**config.mk**
```make
export PLATFORM = asap7
export DESIGN_NAME = seq_divider
export DESIGN_NICKNAME = d
export VERILOG_FILES = /design/src/rtl/seq_divider_pkg.sv /design/src/rtl/seq_divider_div_step.sv /design/src/rtl/seq_divider.sv
export SDC_FILE = /design/constraint.sdc
export NUM_CORES = 1
export LEC_CHECK = 0
export BUFFER_PORTS_ARGS = -buffer_cell BUFx2_ASAP7_75t_R
export CAP_MARGIN = 5
export CORE_MARGIN = 1.5
export CORE_UTILIZATION = 41
export CORNER = TC
export CTS_CLUSTER_DIAMETER = 8
export DETAILED_ROUTE_END_ITERATION = 8
export SKIP_LAST_GASP = 1
export SYNTH_ARGS = -nofsm -noshare
export SYNTH_HDL_FRONTEND = slang
export SYNTH_SLANG_ARGS = --single-unit
```
**constraint.sdc**
```tcl
# times in ps, capacitances in fF
create_clock -name clk_i -period 693 [get_ports clk_i]
set_input_delay 138.6 -clock clk_i [delete_from_list [all_inputs] [get_ports clk_i]]
set_output_delay 138.6 -clock clk_i [all_outputs]
set_load 0.5 [all_outputs]
```
**src/rtl/seq_divider_pkg.sv**
```systemverilog
// -----------------------------------------------------------------------------
// seq_divider_pkg
// Shared EX-stage definitions for the iterative divider: FSM state encoding,
// iteration count, special-case result constants and a magnitude helper.
// -----------------------------------------------------------------------------
package seq_divider_pkg;

   localparam int DIV_WIDTH  = 32;
   localparam int DIV_CYCLES = 32;
   localparam int CNT_W      = $clog2(DIV_CYCLES);

   localparam logic [DIV_WIDTH-1:0] DIV_ZERO_QUOT = 32'hFFFF_FFFF;
   localparam logic [DIV_WIDTH-1:0] INT_MIN       = 32'h8000_0000;

   typedef enum logic [1:0] {
      DIV_IDLE = 2'd0,
      DIV_CALC = 2'd1,
      DIV_FIX  = 2'd2,
      DIV_DONE = 2'd3
   } div_state_e;

   // Absolute value of a two's-complement operand; unsigned operands pass
   // through untouched so 0xFFFFFFFF stays a large positive number.
   function automatic logic [DIV_WIDTH-1:0] magnitude(input logic [DIV_WIDTH-1:0] x,
                                                      input logic             is_signed);
      return (is_signed && x[DIV_WIDTH-1]) ? -x : x;
   endfunction

endpackage

```
**src/rtl/seq_divider_div_step.sv**
```systemverilog
// -----------------------------------------------------------------------------
// seq_divider_div_step
// One restoring-division step: trial subtract of the divisor magnitude from the
// shifted partial remainder.
//   rem_shift_i   [WIDTH:0]   partial remainder shifted left with next dividend bit
//   divisor_mag_i [WIDTH-1:0] divisor magnitude
//   next_rem_o    [WIDTH-1:0] partial remainder after this step
//   q_bit_o                   quotient bit produced by this step
// -----------------------------------------------------------------------------
module seq_divider_div_step
   import seq_divider_pkg::*;
#(
   parameter int WIDTH = DIV_WIDTH
) (
   input  logic [WIDTH:0]   rem_shift_i,
   input  logic [WIDTH-1:0] divisor_mag_i,
   output logic [WIDTH-1:0] next_rem_o,
   output logic             q_bit_o
);

   logic [WIDTH:0] diff;

   // The partial remainder is always below the divisor, so the difference
   // never exceeds WIDTH bits and bit WIDTH is a reliable borrow/sign flag.
   assign diff       = rem_shift_i - {1'b0, divisor_mag_i};
   assign q_bit_o    = ~diff[WIDTH];
   assign next_rem_o = q_bit_o ? diff[WIDTH-1:0] : rem_shift_i[WIDTH-1:0];

endmodule

```
**src/rtl/seq_divider.sv**
```systemverilog
// -----------------------------------------------------------------------------
// seq_divider
// Iterative restoring divider, one quotient bit per clock, signed or unsigned,
// with a start/busy/valid handshake for pipeline stalling.
//   clk_i            clock, rising edge
//   rst_i            synchronous active-high reset
//   start_i          request, accepted only when idle
//   signed_i         1 = two's-complement divide (sampled with start_i)
//   opr0_i / opr1_i  dividend / divisor (sampled with start_i)
//   busy_o           high whenever an operation is in flight
//   valid_o          one-cycle result strobe
//   quotient_o       quotient, held until the next accepted start
//   remainder_o      remainder, held until the next accepted start
//   div_zero_flag_o  divisor was zero
//   overflow_flag_o  signed INT_MIN / -1
// -----------------------------------------------------------------------------
module seq_divider
   import seq_divider_pkg::*;
#(
   parameter int WIDTH = DIV_WIDTH
) (
   input  logic             clk_i,
   input  logic             rst_i,
   input  logic             start_i,
   input  logic             signed_i,
   input  logic [WIDTH-1:0] opr0_i,
   input  logic [WIDTH-1:0] opr1_i,
   output logic             busy_o,
   output logic             valid_o,
   output logic [WIDTH-1:0] quotient_o,
   output logic [WIDTH-1:0] remainder_o,
   output logic             div_zero_flag_o,
   output logic             overflow_flag_o
);

   div_state_e       state_q;
   logic [CNT_W-1:0] cnt_q;
   logic [WIDTH-1:0] dvd_mag_q;
   logic [WIDTH-1:0] dvs_mag_q;
   logic [WIDTH-1:0] rem_q;
   logic [WIDTH-1:0] quo_q;
   logic             neg_quo_q;   // operand signs differed (signed only)
   logic             neg_rem_q;   // dividend was negative (signed only)

   logic [WIDTH:0]   rem_shift_d;
   logic [WIDTH-1:0] rem_d;
   logic             q_bit_d;

   // Dividend bits are consumed MSB first, indexed by the down-counter.
   assign rem_shift_d = {rem_q, dvd_mag_q[cnt_q]};

   seq_divider_div_step #(.WIDTH(WIDTH)) u_div_step (
      .rem_shift_i   (rem_shift_d),
      .divisor_mag_i (dvs_mag_q),
      .next_rem_o    (rem_d),
      .q_bit_o       (q_bit_d)
   );

   // NOTE: every register here is assigned with <= so all updates read the
   // pre-edge values; a blocking = would let later statements see new values.
   always_ff @(posedge clk_i) begin
      if (rst_i) begin
         state_q         <= DIV_IDLE;
         cnt_q           <= '0;
         dvd_mag_q       <= '0;
         dvs_mag_q       <= '0;
         rem_q           <= '0;
         quo_q           <= '0;
         neg_quo_q       <= 1'b0;
         neg_rem_q       <= 1'b0;
         busy_o          <= 1'b0;
         valid_o         <= 1'b0;
         quotient_o      <= '0;
         remainder_o     <= '0;
         div_zero_flag_o <= 1'b0;
         overflow_flag_o <= 1'b0;
      end else begin
         valid_o <= 1'b0;
         case (state_q)
            DIV_IDLE: begin
               if (start_i) begin
                  dvd_mag_q <= magnitude(opr0_i, signed_i);
                  dvs_mag_q <= magnitude(opr1_i, signed_i);
                  neg_quo_q <= signed_i & (opr0_i[WIDTH-1] ^ opr1_i[WIDTH-1]);
                  neg_rem_q <= signed_i & opr0_i[WIDTH-1];
                  rem_q     <= '0;
                  quo_q     <= '0;
                  cnt_q     <= CNT_W'(DIV_CYCLES - 1);
                  busy_o    <= 1'b1;
                  if (opr1_i == '0) begin
                     // Divide by zero: all-ones quotient, dividend passes through.
                     quotient_o      <= DIV_ZERO_QUOT;
                     remainder_o     <= opr0_i;
                     div_zero_flag_o <= 1'b1;
                     overflow_flag_o <= 1'b0;
                     valid_o         <= 1'b1;
                     state_q         <= DIV_DONE;
                  end else if (signed_i && opr0_i == INT_MIN && opr1_i == '1) begin
                     // -2^31 / -1 is unrepresentable; wrap to INT_MIN.
                     quotient_o      <= INT_MIN;
                     remainder_o     <= '0;
                     div_zero_flag_o <= 1'b0;
                     overflow_flag_o <= 1'b1;
                     valid_o         <= 1'b1;
                     state_q         <= DIV_DONE;
                  end else begin
                     div_zero_flag_o <= 1'b0;
                     overflow_flag_o <= 1'b0;
                     state_q         <= DIV_CALC;
                  end
               end
            end
            DIV_CALC: begin
               rem_q <= rem_d;
               quo_q <= {quo_q[WIDTH-2:0], q_bit_d};
               if (cnt_q == '0) state_q <= DIV_FIX;
               else             cnt_q   <= cnt_q - 1'b1;
            end
            DIV_FIX: begin
               // Truncating division: remainder follows the dividend's sign.
               quotient_o  <= neg_quo_q ? -quo_q : quo_q;
               remainder_o <= neg_rem_q ? -rem_q : rem_q;
               valid_o     <= 1'b1;
               state_q     <= DIV_DONE;
            end
            DIV_DONE: begin
               busy_o  <= 1'b0;
               state_q <= DIV_IDLE;
            end
            default: begin
               busy_o  <= 1'b0;
               state_q <= DIV_IDLE;
            end
         endcase
      end
   end

endmodule

```
==> reports/qor.yml, run 1 <==
outcome:
  status: "complete, no violations"
timing:
  timing.fmax_mhz: 1510
  period_minus_slack_ps: 660
  timing.final.crit_share_pct: 95.3
  tightest_slew_ps: 243
  fin_worst_skew_ps: 9.54
  setup_violations: 0
  rsz0062_at_grt: "false"
  hold_ws_ps: 68.0
  tns_ps: 0
  hold_viol: 0
  maxSlewHeadroom_pct: 23.9
  slew_viol_final: 0
clock_tree:
  cts_tree: "built"
  clk_latency_ps: 91
  root_buffer: "BUFx8"
  clk_path_buf_depth: 3
  numCtsBuffers: 21
  clk_pin_slew_ps: 14
  postCtsHoldBufs: 0
  cts.sinks: 205
  cts_resized: 0
  h-tree-depth: 1
  post-cts-setup-buffers: 0
cells_and_area:
  nets: 1752
  drive_above_1_share_pct: 45.8
  register_area_sq_um: 59.8
  final_common_cell: "DFFHQNx1"
  diodes: 0
  fillCellCount: 2439
  flow.area_growth_from_synthesis_pct: 9.55
  final_cell_mix: "DFFHQNx1, INVx1, OA211x2"
  fin_area_sq_um: 222
  multi_input_area_sq_um: 129
synth:
  syn_inst: 1607
  ys_async_sr_fraction_pct: 0
  yosysWarnings: 1
  avgSynthCellArea_sq_um: 0.126
  ys_types: 33
  synth_seq_cells: 205
  seq_area_frac_synth_pct: 29.5
  synth_area_sq_um: 203
  synthesis.nets: 1676
  ys.flop_type: "DFFHQNx1"
drt:
  via_per_inst: 8.06
  ant_nets: 0
  drt-pass1-iter-count: 4
  routed_wl_um: 4800
  drtIter0Drc: 340
  drc_errors: 0
  wire_per_inst_um: 2.58
  num_vias: 14982
critical_path:
  path_buf_inv: 4
  worst_ep_arrival_time_ps: 733
  start_kind: "register"
  path_max_fanout: 16
  cp_top_family: "compound AO/OA/AOI/OAI gates"
  required_ps: 766
  max_stage_delay_ps: 54
  worstSetupEndpointType: "register"
  path_class: "reg2reg"
  cpMaxStageDelayCell: "DFFHQNx1"
  critical_path.cell_chain: "BUFx3 > INVx1 > AO21x1 > AOI221x1 > AO221x1 > AO21x1 > FAx1 > MAJx2 > MAJx2 > OAI21x1 > AO211x2 > AND4x1 > OR3x1 > XNOR2x2 > BUFx6f > INVx1 > OR3x1 > AND3x1 > OA21x2"
grt:
  grt_max_degree: 107
  grt_overflow: 0
  track_usage_pct: 8.73
  grt_pass1_wl_um: 7270
  grt_pass1_vias: 12901
place:
  placed_area_sq_um: 212
  place.detailed.hpwl_um: 3600
  portBuffers: 135
  gp_congestion: 0.573
die:
  core_area_sq_um: 485
  fp.dieW_um: 25.2
  pin_count: 136
  dieArea_sq_um: 637
  rows: 81
  initial_utilization_pct: 41.8
  die_y_um: 25.2
power_and_ir_drop:
  peakVddDrop_mv: 2.02
  power_density_nw_per_um2: 6110
  p_leak_nw: 216
min_path:
  hold_path.class: "reg2reg"
flow_run:
  maxCapViolations: 0
[final cells by class]
class                      instances  share of cell area [%]
clock buffer                      22                    2.87
timing repair buffer             164                    5.75
multi-input combinational       1145                    57.9
clock inverter                    15                    1.61
inverter                         146                    2.89
tap                              162                    2.13
sequential                       205                    26.9
[synthesized netlist by cell type, drive strengths merged, types with 4 or more instances]
master	number	share of area, %
DFFHQN	205	29
AND4	26	1.3
AO221	36	2.6
AO21	118	5.1
MAJ	21	1.4
OR3	58	2.5
AO32	10	0.58
OA211	145	8.3
OR2	40	1.7
NOR2	24	1.0
OR5	4	0.23
NAND2	96	4.1
AND5	6	0.35
OA21	46	2.3
AND3	63	2.7
INV	146	3.1
AOI221	5	0.50
AND2	137	5.9
BUF	111	4.0
XOR2	41	3.2
OAI21	43	2.5
OAI22	49	3.5
XNOR2	140	11
OR4	11	0.55
AOI21	16	0.92
[stage by stage]
step	total power [mW]	worst slack (ps)	cells	util, %
6_report	1.36	32.8	1859	45.8
5_1_grt	1.40	5.51	1859	45.8
4_1_cts	1.36	30.6	1859	45.8
3_5_place_dp	0.974	0.973	1822	43.7
3_3_place_gp	0.972	5.37	1822	43.7
2_1_floorplan	0.903	10.0	1607	-
[state kept, by name, summed over array words and instances, names as in the netlist]
signal	flops
busy_o	1
cnt_q	5
remainder_o	32
quotient_o	32
dvs_mag_q	32
quo_q	32
overflow_flag_o	1
dvd_mag_q	32
neg_quo_q	1
div_zero_flag_o	1
valid_o	1
state_q	2
neg_rem_q	1
rem_q	32
[kinds of logic (layout without fill, tap and decap cells)]
group	after synthesis	count (layout)	synth area share (%)
AND/OR/NAND/NOR	466	466	20.5
flip-flops	205	205	29.5
adder cells (fa/ha/maj)	22	22	1.46
AO/OA/AOI/OAI	476	476	27.0
buffers and inverters	257	347	7.16
XOR/XNOR	181	181	14.3
[where the power goes]
group	internal, mW	total (mW)	switching [mW]
Clock	0.213	0.393	0.180
Combinational	0.284	0.529	0.245
Sequential	0.402	0.435	0.0331
[worst paths after layout]
kind                  from            end  slack [ps]  cells past startpoint
max               cnt_q[0]      rem_q[13]          33                     19
min          dvd_mag_q[25]  dvd_mag_q[25]          68                      2
max reg2reg       cnt_q[0]      rem_q[13]          33                     19
min reg2reg  dvd_mag_q[25]  dvd_mag_q[25]          68                      2
[tightest hold or removal path: cells and delay by family, from the launching register on]
| kind | cells | cell delay (ps) |
|---|---|---|
| AO/OA/AOI/OAI | 2 | 29 |
| flip-flops | 1 | 53 |
[routing by layer]
metal  routed length [um]  global-route usage (%)  up-vias
M7                      0                       0        -
M6                      0                       0        0
M5                    121                    1.44        0
M4                    468                    1.88      103
M3                   2120                    16.0      839
M2                   2100                    23.3     8285
M1                      -                       -     5755
Note: power is estimated with default switching activity, not from simulation.
==> run 2, diff against run 1 <==
--- a/config.mk
+++ b/config.mk
@@ -10,6 +10,7 @@
 export CORE_MARGIN = 1.5
 export CORE_UTILIZATION = 41
 export CORNER = TC
+export CTS_BUF_LIST = BUFx16f_ASAP7_75t_R
 export CTS_CLUSTER_DIAMETER = 8
 export DETAILED_ROUTE_END_ITERATION = 8
 export SKIP_LAST_GASP = 1
==> run 2 against run 1 <==
  * First-iteration DRC count is 14% higher
  * Routed wire length is 0.17% higher
  * Clock-buffer cell count is 1 lower
  * Final area is 0.18% higher
  * Core utilization is 0.084 points higher
  * Fmax hardly changed
  * Combinational power hardly changed
  * Global-route usage hardly changed
  * Via count is 0.20% lower
  * Register-to-register slack hardly changed
  * Non-clock buffer count stayed put
  * Critical endpoint unchanged
  * Largest power group unchanged
  * Highest routed layer unchanged
==> reports/qor.yml, run 2 (same netlist as run 1, synthesis figures left out) <==
outcome:
  status: "complete, no violations"  # unchanged
clock_tree:
  clk_pin_slew_ps: 14  # about the same
  clk_latency_ps: 74  # was 91 ps
  post-cts-setup-buffers: 0  # unchanged
  clk_path_buf_depth: 3  # unchanged
  cts_tree: "built"  # unchanged
  cts_resized: 0  # unchanged
  numCtsBuffers: 21  # unchanged
  postCtsHoldBufs: 0  # unchanged
  root_buffer: "BUFx16f"  # was BUFx8
  cts.sinks: 205  # unchanged
  h-tree-depth: 1  # unchanged
timing:
  rsz0062_at_grt: "false"  # unchanged
  setup_violations: 0  # unchanged
  timing.fmax_mhz: 1510  # about the same
  maxSlewHeadroom_pct: 24.0  # was 23.9%
  period_minus_slack_ps: 660  # about the same
  tns_ps: 0  # unchanged
  timing.final.crit_share_pct: 95.3  # about the same
  tightest_slew_ps: 243  # about the same
  fin_worst_skew_ps: 8.85  # was 9.54 ps
  hold_viol: 0  # unchanged
  slew_viol_final: 0  # unchanged
  hold_ws_ps: 67.8  # was 68.0 ps
drt:
  ant_nets: 0  # unchanged
  wl_m3_um: 2120  # about the same
  routed_wl_um: 4810  # was 4800 um
  wire_per_inst_um: 2.59  # was 2.58 um
  num_vias: 14952  # was 14982
  via_per_inst: 8.04  # was 8.06
  wl_m2_um: 2140  # was 2100 um
  drtIter0Drc: 387  # was 340
  drc_errors: 0  # unchanged
  wl_m4_um: 432  # was 468 um
  drt-pass1-iter-count: 4  # unchanged
critical_path:
  rrSetupSlack_ps: 33  # about the same
  start_kind: "register"  # unchanged
  cpMaxStageDelayCell: "DFFHQNx1"  # unchanged
  path_class: "reg2reg"  # unchanged
  worst_ep_arrival_time_ps: 718  # was 733 ps
  worstSetupEndpointType: "register"  # unchanged
  max_stage_delay_ps: 54  # about the same
  critical_path.cell_chain: "BUFx3 > INVx1 > AO21x1 > AOI221x1 > AO221x1 > AO21x1 > FAx1 > MAJx2 > MAJx2 > OAI21x1 > AO211x2 > AND4x1 > OR3x1 > XNOR2x2 > BUFx6f > INVx1 > OR3x1 > AND3x1 > OA21x2"  # unchanged
  r2r_cells: 19  # unchanged
  required_ps: 750  # was 766 ps
  rr_startpoint: "cnt_q[0]"  # unchanged
  path_max_fanout: 16  # unchanged
  rr_endpoint: "rem_q[13]"  # unchanged
cells_and_area:
  final_cell_mix: "DFFHQNx1, INVx1, OA211x2"  # unchanged
  final_util_pct: 45.9  # was 45.8%
  drive_above_1_share_pct: 45.8  # about the same
  flow.area_growth_from_synthesis_pct: 9.76  # was 9.55%
  fillCellCount: 2439  # unchanged
  diodes: 0  # unchanged
  final_common_cell: "DFFHQNx1"  # unchanged
  nets: 1752  # unchanged
power_and_ir_drop:
  power.switching_uw: 461  # was 458 uW
  peakVddDrop_mv: 2.50  # was 2.02 mV
  power_mw: 1.38  # was 1.36 mW
  power_density_nw_per_um2: 6180  # was 6110 nW/um^2
  seq_power_share_pct: 31.6  # was 32.0%
  p_leak_nw: 217  # was 216 nW
  p_sw_share_pct: 33.5  # was 33.8%
  combinationalPowerShare_pct: 38.5  # was 39.0%
  p_clk_share_pct: 29.9  # was 29.0%
  p_int_uw: 914  # was 899 uW
die:
  fp.dieW_um: 25.2  # unchanged
  rows: 81  # unchanged
  die_y_um: 25.2  # unchanged
  dieArea_sq_um: 637  # unchanged
  pin_count: 136  # unchanged
  initial_utilization_pct: 41.8  # unchanged
  core_area_sq_um: 485  # unchanged
min_path:
  holdPathStages: 2  # unchanged
  worstHoldEndpoint: "dvd_mag_q[25]"  # unchanged
  hold_path.class: "reg2reg"  # unchanged
  min_from: "dvd_mag_q[25]"  # unchanged
grt:
  grt_overflow: 0  # unchanged
  track_usage_pct: 8.73  # about the same
  grt_pass1_wl_um: 7270  # unchanged
  grt_pass1_vias: 12900  # was 12901
  grt_max_degree: 107  # unchanged
flow_run:
  maxCapViolations: 0  # unchanged
place:
  gp_congestion: 0.573  # unchanged
  portBuffers: 135  # unchanged
  place.detailed.hpwl_um: 3600  # unchanged
[run 2: changes by cell type in the layout (fill, tap and decap cells not counted), sizes merged]
cell  delta
INV      +1
BUF      -1
[run 2: metal layers]
metal / global-route usage, % / up-vias / part of all wire, %
M7: 0 / - / 0
M6: 0 / 0 / 0
M5: 1.50 / 0 / 2.6
M4: 1.85 / 96 / 9.0
M3: 16.0 / 763 / 44
M2: 23.3 / 8338 / 44
M1: - / 5755 / -
[run 2: worst max-delay path by stage]
stage                                 end  depth (start not counted)  slack (ps)       from
after floorplan           remainder_o[21]                         13          10  opr1_i[4]
after global placement     remainder_o[3]                         13           5  opr1_i[3]
after detailed placement  remainder_o[13]                         13           1  opr1_i[3]
after CTS                       rem_q[13]                         19          31   cnt_q[0]
after global routing            rem_q[13]                         19           6   cnt_q[0]
final                           rem_q[13]                         19          33   cnt_q[0]
[run 2: area by class of cell]
type                       instances  area (sq um)  share of cell area [%]
clock buffer                      21          6.74                    3.03
multi-input combinational       1145           129                    57.7
clock inverter                    16          3.62                    1.62
tap                              162          4.72                    2.12
sequential                       205          59.8                    26.9
inverter                         146          6.42                    2.88
timing repair buffer             164          12.8                    5.74
[run 2: power by group through the flow]
stage / clock (mW) / sequential (mW) / combinational, mW
global placement: 0 / 0.445 / 0.527
finish: 0.411 / 0.435 / 0.529
CTS: 0.415 / 0.435 / 0.530
floorplan: 0 / 0.434 / 0.469
global route: 0.427 / 0.437 / 0.554
detailed placement: 0 / 0.445 / 0.529
[run 2: metrics by stage]
| stage | instance area [sq um] | worst slack [ps] | std cells |
|---|---|---|---|
| after floorplan | 203 | 10.0 | 1607 |
| after global placement | 212 | 5.37 | 1822 |
| after detailed placement | 212 | 0.973 | 1822 |
| after CTS | 223 | 31.5 | 1859 |
| after global routing | 223 | 5.82 | 1859 |
| final | 223 | 32.7 | 1859 |
[run 2: critical path, delay by kind of cell, from the launching register on]
family                   cells  cell delay [ps]
buffers and inverters        4              129
AND/OR/NAND/NOR              4               96
flip-flops                   1               54
AO/OA/AOI/OAI                7              207
XOR/XNOR                     1               46
adder cells (fa/ha/maj)      3              106
==> run 3, diff against run 2 <==
--- a/config.mk
+++ b/config.mk
@@ -13,6 +13,7 @@
 export CTS_BUF_LIST = BUFx16f_ASAP7_75t_R
 export CTS_CLUSTER_DIAMETER = 8
 export DETAILED_ROUTE_END_ITERATION = 8
+export MAX_ROUTING_LAYER = M5
 export SKIP_LAST_GASP = 1
 export SYNTH_ARGS = -nofsm -noshare
 export SYNTH_HDL_FRONTEND = slang
==> run 3 against run 2 <==
  * Via count shrank 0.48%
  * Final area shrank 0.46%
  * Largest power group unchanged
  * Critical endpoint unchanged
  * Die area is the same
  * Fmax shrank 0.38%
  * Combinational power is essentially flat
  * Non-clock buffer count grew 3
  * Routed wire length shrank 0.25%
  * Clock-buffer cell count shrank 2
  * Clock power shrank 10%
  * Total power shrank 3.0%
==> reports/qor.yml, run 3 (same netlist as run 1, synthesis figures left out) <==
die:
  die_y_um: 25.2  # unchanged
  pin_count: 136  # unchanged
  dieArea_sq_um: 637  # unchanged
  core_area_sq_um: 485  # unchanged
  fp.dieW_um: 25.2  # unchanged
  rows: 81  # unchanged
  initial_utilization_pct: 41.8  # unchanged
clock_tree:
  numCtsBuffers: 19  # was 21
  cts.sinks: 205  # unchanged
  cts_tree: "built"  # unchanged
  h-tree-depth: 1  # unchanged
  post-cts-setup-buffers: 0  # unchanged
  root_buffer: "BUFx16f"  # unchanged
  clk_path_buf_depth: 3  # unchanged
  clk_pin_slew_ps: 14  # about the same
  clk_latency_ps: 74  # about the same
  cts_resized: 0  # unchanged
  postCtsHoldBufs: 0  # unchanged
drt:
  drt-pass1-iter-count: 4  # unchanged
  num_vias: 14880  # was 14952
  drtIter0Drc: 384  # was 387
  drc_errors: 0  # unchanged
  wire_per_inst_um: 2.58  # was 2.59 um
  routed_wl_um: 4800  # was 4810 um
  via_per_inst: 8.01  # was 8.04
  ant_nets: 0  # unchanged
place:
  place.detailed.hpwl_um: 3620  # was 3600 um
  portBuffers: 135  # unchanged
  gp_congestion: 0.620  # was 0.573
critical_path:
  cp_top_family: "compound AO/OA/AOI/OAI gates"  # unchanged
  cpMaxStageDelayCell: "DFFHQNx1"  # unchanged
  required_ps: 750  # about the same
  path_class: "reg2reg"  # unchanged
  rr_startpoint: "cnt_q[0]"  # unchanged
  worst_ep_arrival_time_ps: 720  # was 718 ps
  rrSetupSlack_ps: 30  # was 33 ps
  critical_path.cell_chain: "BUFx3 > INVx1 > AO21x1 > AOI221x1 > AO221x1 > AO21x1 > FAx1 > MAJx2 > MAJx2 > OAI21x1 > AO211x2 > AND4x1 > OR3x1 > XNOR2x2 > BUFx6f > INVx1 > OR3x1 > AND3x1 > OA21x2"  # unchanged
  worstSetupEndpointType: "register"  # unchanged
  crit_cells: 19  # unchanged
  r2r_cells: 19  # unchanged
  path_max_fanout: 16  # unchanged
  cp-startpoint: "cnt_q[0]"  # unchanged
  max_stage_delay_ps: 54  # about the same
  rr_endpoint: "rem_q[13]"  # unchanged
  path_buf_inv: 4  # unchanged
  start_kind: "register"  # unchanged
  crit_path_end: "rem_q[13]"  # unchanged
timing:
  tns_ps: 0  # unchanged
  tightest_slew_ps: 245  # was 243 ps
  period_minus_slack_ps: 663  # was 660 ps
  timing.final.crit_share_pct: 95.6  # was 95.3%
  maxSlewHeadroom_pct: 23.4  # was 24.0%
  slew_viol_final: 0  # unchanged
  fin_worst_skew_ps: 9.15  # was 8.85 ps
  timing.fmax_mhz: 1510  # about the same
  hold_viol: 0  # unchanged
  setup_violations: 0  # unchanged
  rsz0062_at_grt: "false"  # unchanged
  hold_ws_ps: 66.5  # was 67.8 ps
flow_run:
  maxCapViolations: 0  # unchanged
grt:
  grt_pass1_vias: 12791  # was 12900
  grt_overflow: 0  # unchanged
  grt_pass1_wl_um: 7230  # was 7270 um
  grt_max_degree: 77  # was 107
  track_usage_pct: 11.3  # was 8.73%
cells_and_area:
  final_cell_mix: "DFFHQNx1, INVx1, OA211x2"  # unchanged
  nets: 1753  # was 1752
  final_common_cell: "DFFHQNx1"  # unchanged
  drive_above_1_share_pct: 45.8  # about the same
  flow.area_growth_from_synthesis_pct: 9.25  # was 9.76%
  diodes: 0  # unchanged
min_path:
  hold_path.class: "reg2reg"  # unchanged
outcome:
  status: "complete, no violations"  # unchanged
power_and_ir_drop:
  p_leak_nw: 216  # was 217 nW
  power.switching_uw: 444  # was 461 uW
  p_clk_share_pct: 27.6  # was 29.9%
  combinationalPowerShare_pct: 39.8  # was 38.5%
  seq_power_share_pct: 32.6  # was 31.6%
  p_sw_share_pct: 33.3  # was 33.5%
  p_int_uw: 889  # was 914 uW
  power_density_nw_per_um2: 6020  # was 6180 nW/um^2
  peakVddDrop_mv: 1.99  # was 2.50 mV
==> run 3: cell count changes in the layout (fill, tap and decap cells not counted), moves of 2 or more <==
cell and delta:
BUFx16f -2, BUFx6f +2, INVx2 +2, INVx6 -2, INVx8 -2
==> run 3: worst register-to-register path: cells and delay by family, from the launching register on <==
kind | cells | stage delay, ps
adders and majority gates | 3 | 110
and+or+nand+nor | 4 | 96
AOI/OAI and AO/OA | 7 | 212
xor gates and xnor gates | 1 | 47
buffers and inverters | 4 | 132
DFF | 1 | 54
==> run 3: how the worst min path moves through the flow <==
stage	from	end	depth (start not counted)
2_1_floorplan	cnt_q[4]	cnt_q[4]	1
3_3_place_gp	dvd_mag_q[30]	dvd_mag_q[30]	2
3_5_place_dp	dvd_mag_q[30]	dvd_mag_q[30]	2
4_1_cts	dvd_mag_q[30]	dvd_mag_q[30]	2
5_1_grt	cnt_q[4]	cnt_q[4]	1
6_report	dvd_mag_q[30]	dvd_mag_q[30]	2
==> run 3: layout make-up <==
| class | instances | area [sq um] |
|---|---|---|
| fillers | 2449 | 264 |
| inverters | 146 | 6.42 |
| repair buffers | 167 | 13.2 |
| clock buffers | 19 | 6.09 |
| clock inverters | 13 | 2.86 |
| flip-flops and latches | 205 | 59.8 |
| well taps | 162 | 4.72 |
| multi-input cells | 1145 | 129 |
==> run 3: through the flow <==
step	power, mW	instances	utilization [%]	instance area, sq um	setup WS, ps
floorplan	0.903	1607	-	203	10.0
global placement	0.972	1825	43.8	213	5.19
detailed placement	0.975	1825	43.8	213	1.40
CTS	1.34	1857	45.6	222	34.3
global route	1.37	1857	45.6	222	6.47
finish	1.33	1857	45.6	222	30.2
==> run 3: power groups by stage <==
stage / Clock [mW] / Combinational (mW) / Sequential [mW]
finish: 0.368 / 0.530 / 0.435
detailed placement: 0 / 0.530 / 0.445
global route: 0.384 / 0.554 / 0.437
global placement: 0 / 0.527 / 0.446
CTS: 0.372 / 0.531 / 0.435
floorplan: 0 / 0.469 / 0.434
==> run 3: layer usage <==
layer,vias to the layer above,wire [um],track usage [%]
M2,8251,2190,23.5
M6,0,0,-
M7,-,0,-
M4,94,394,1.68
M3,781,2100,15.9
M1,5754,-,-
M5,0,116,1.46
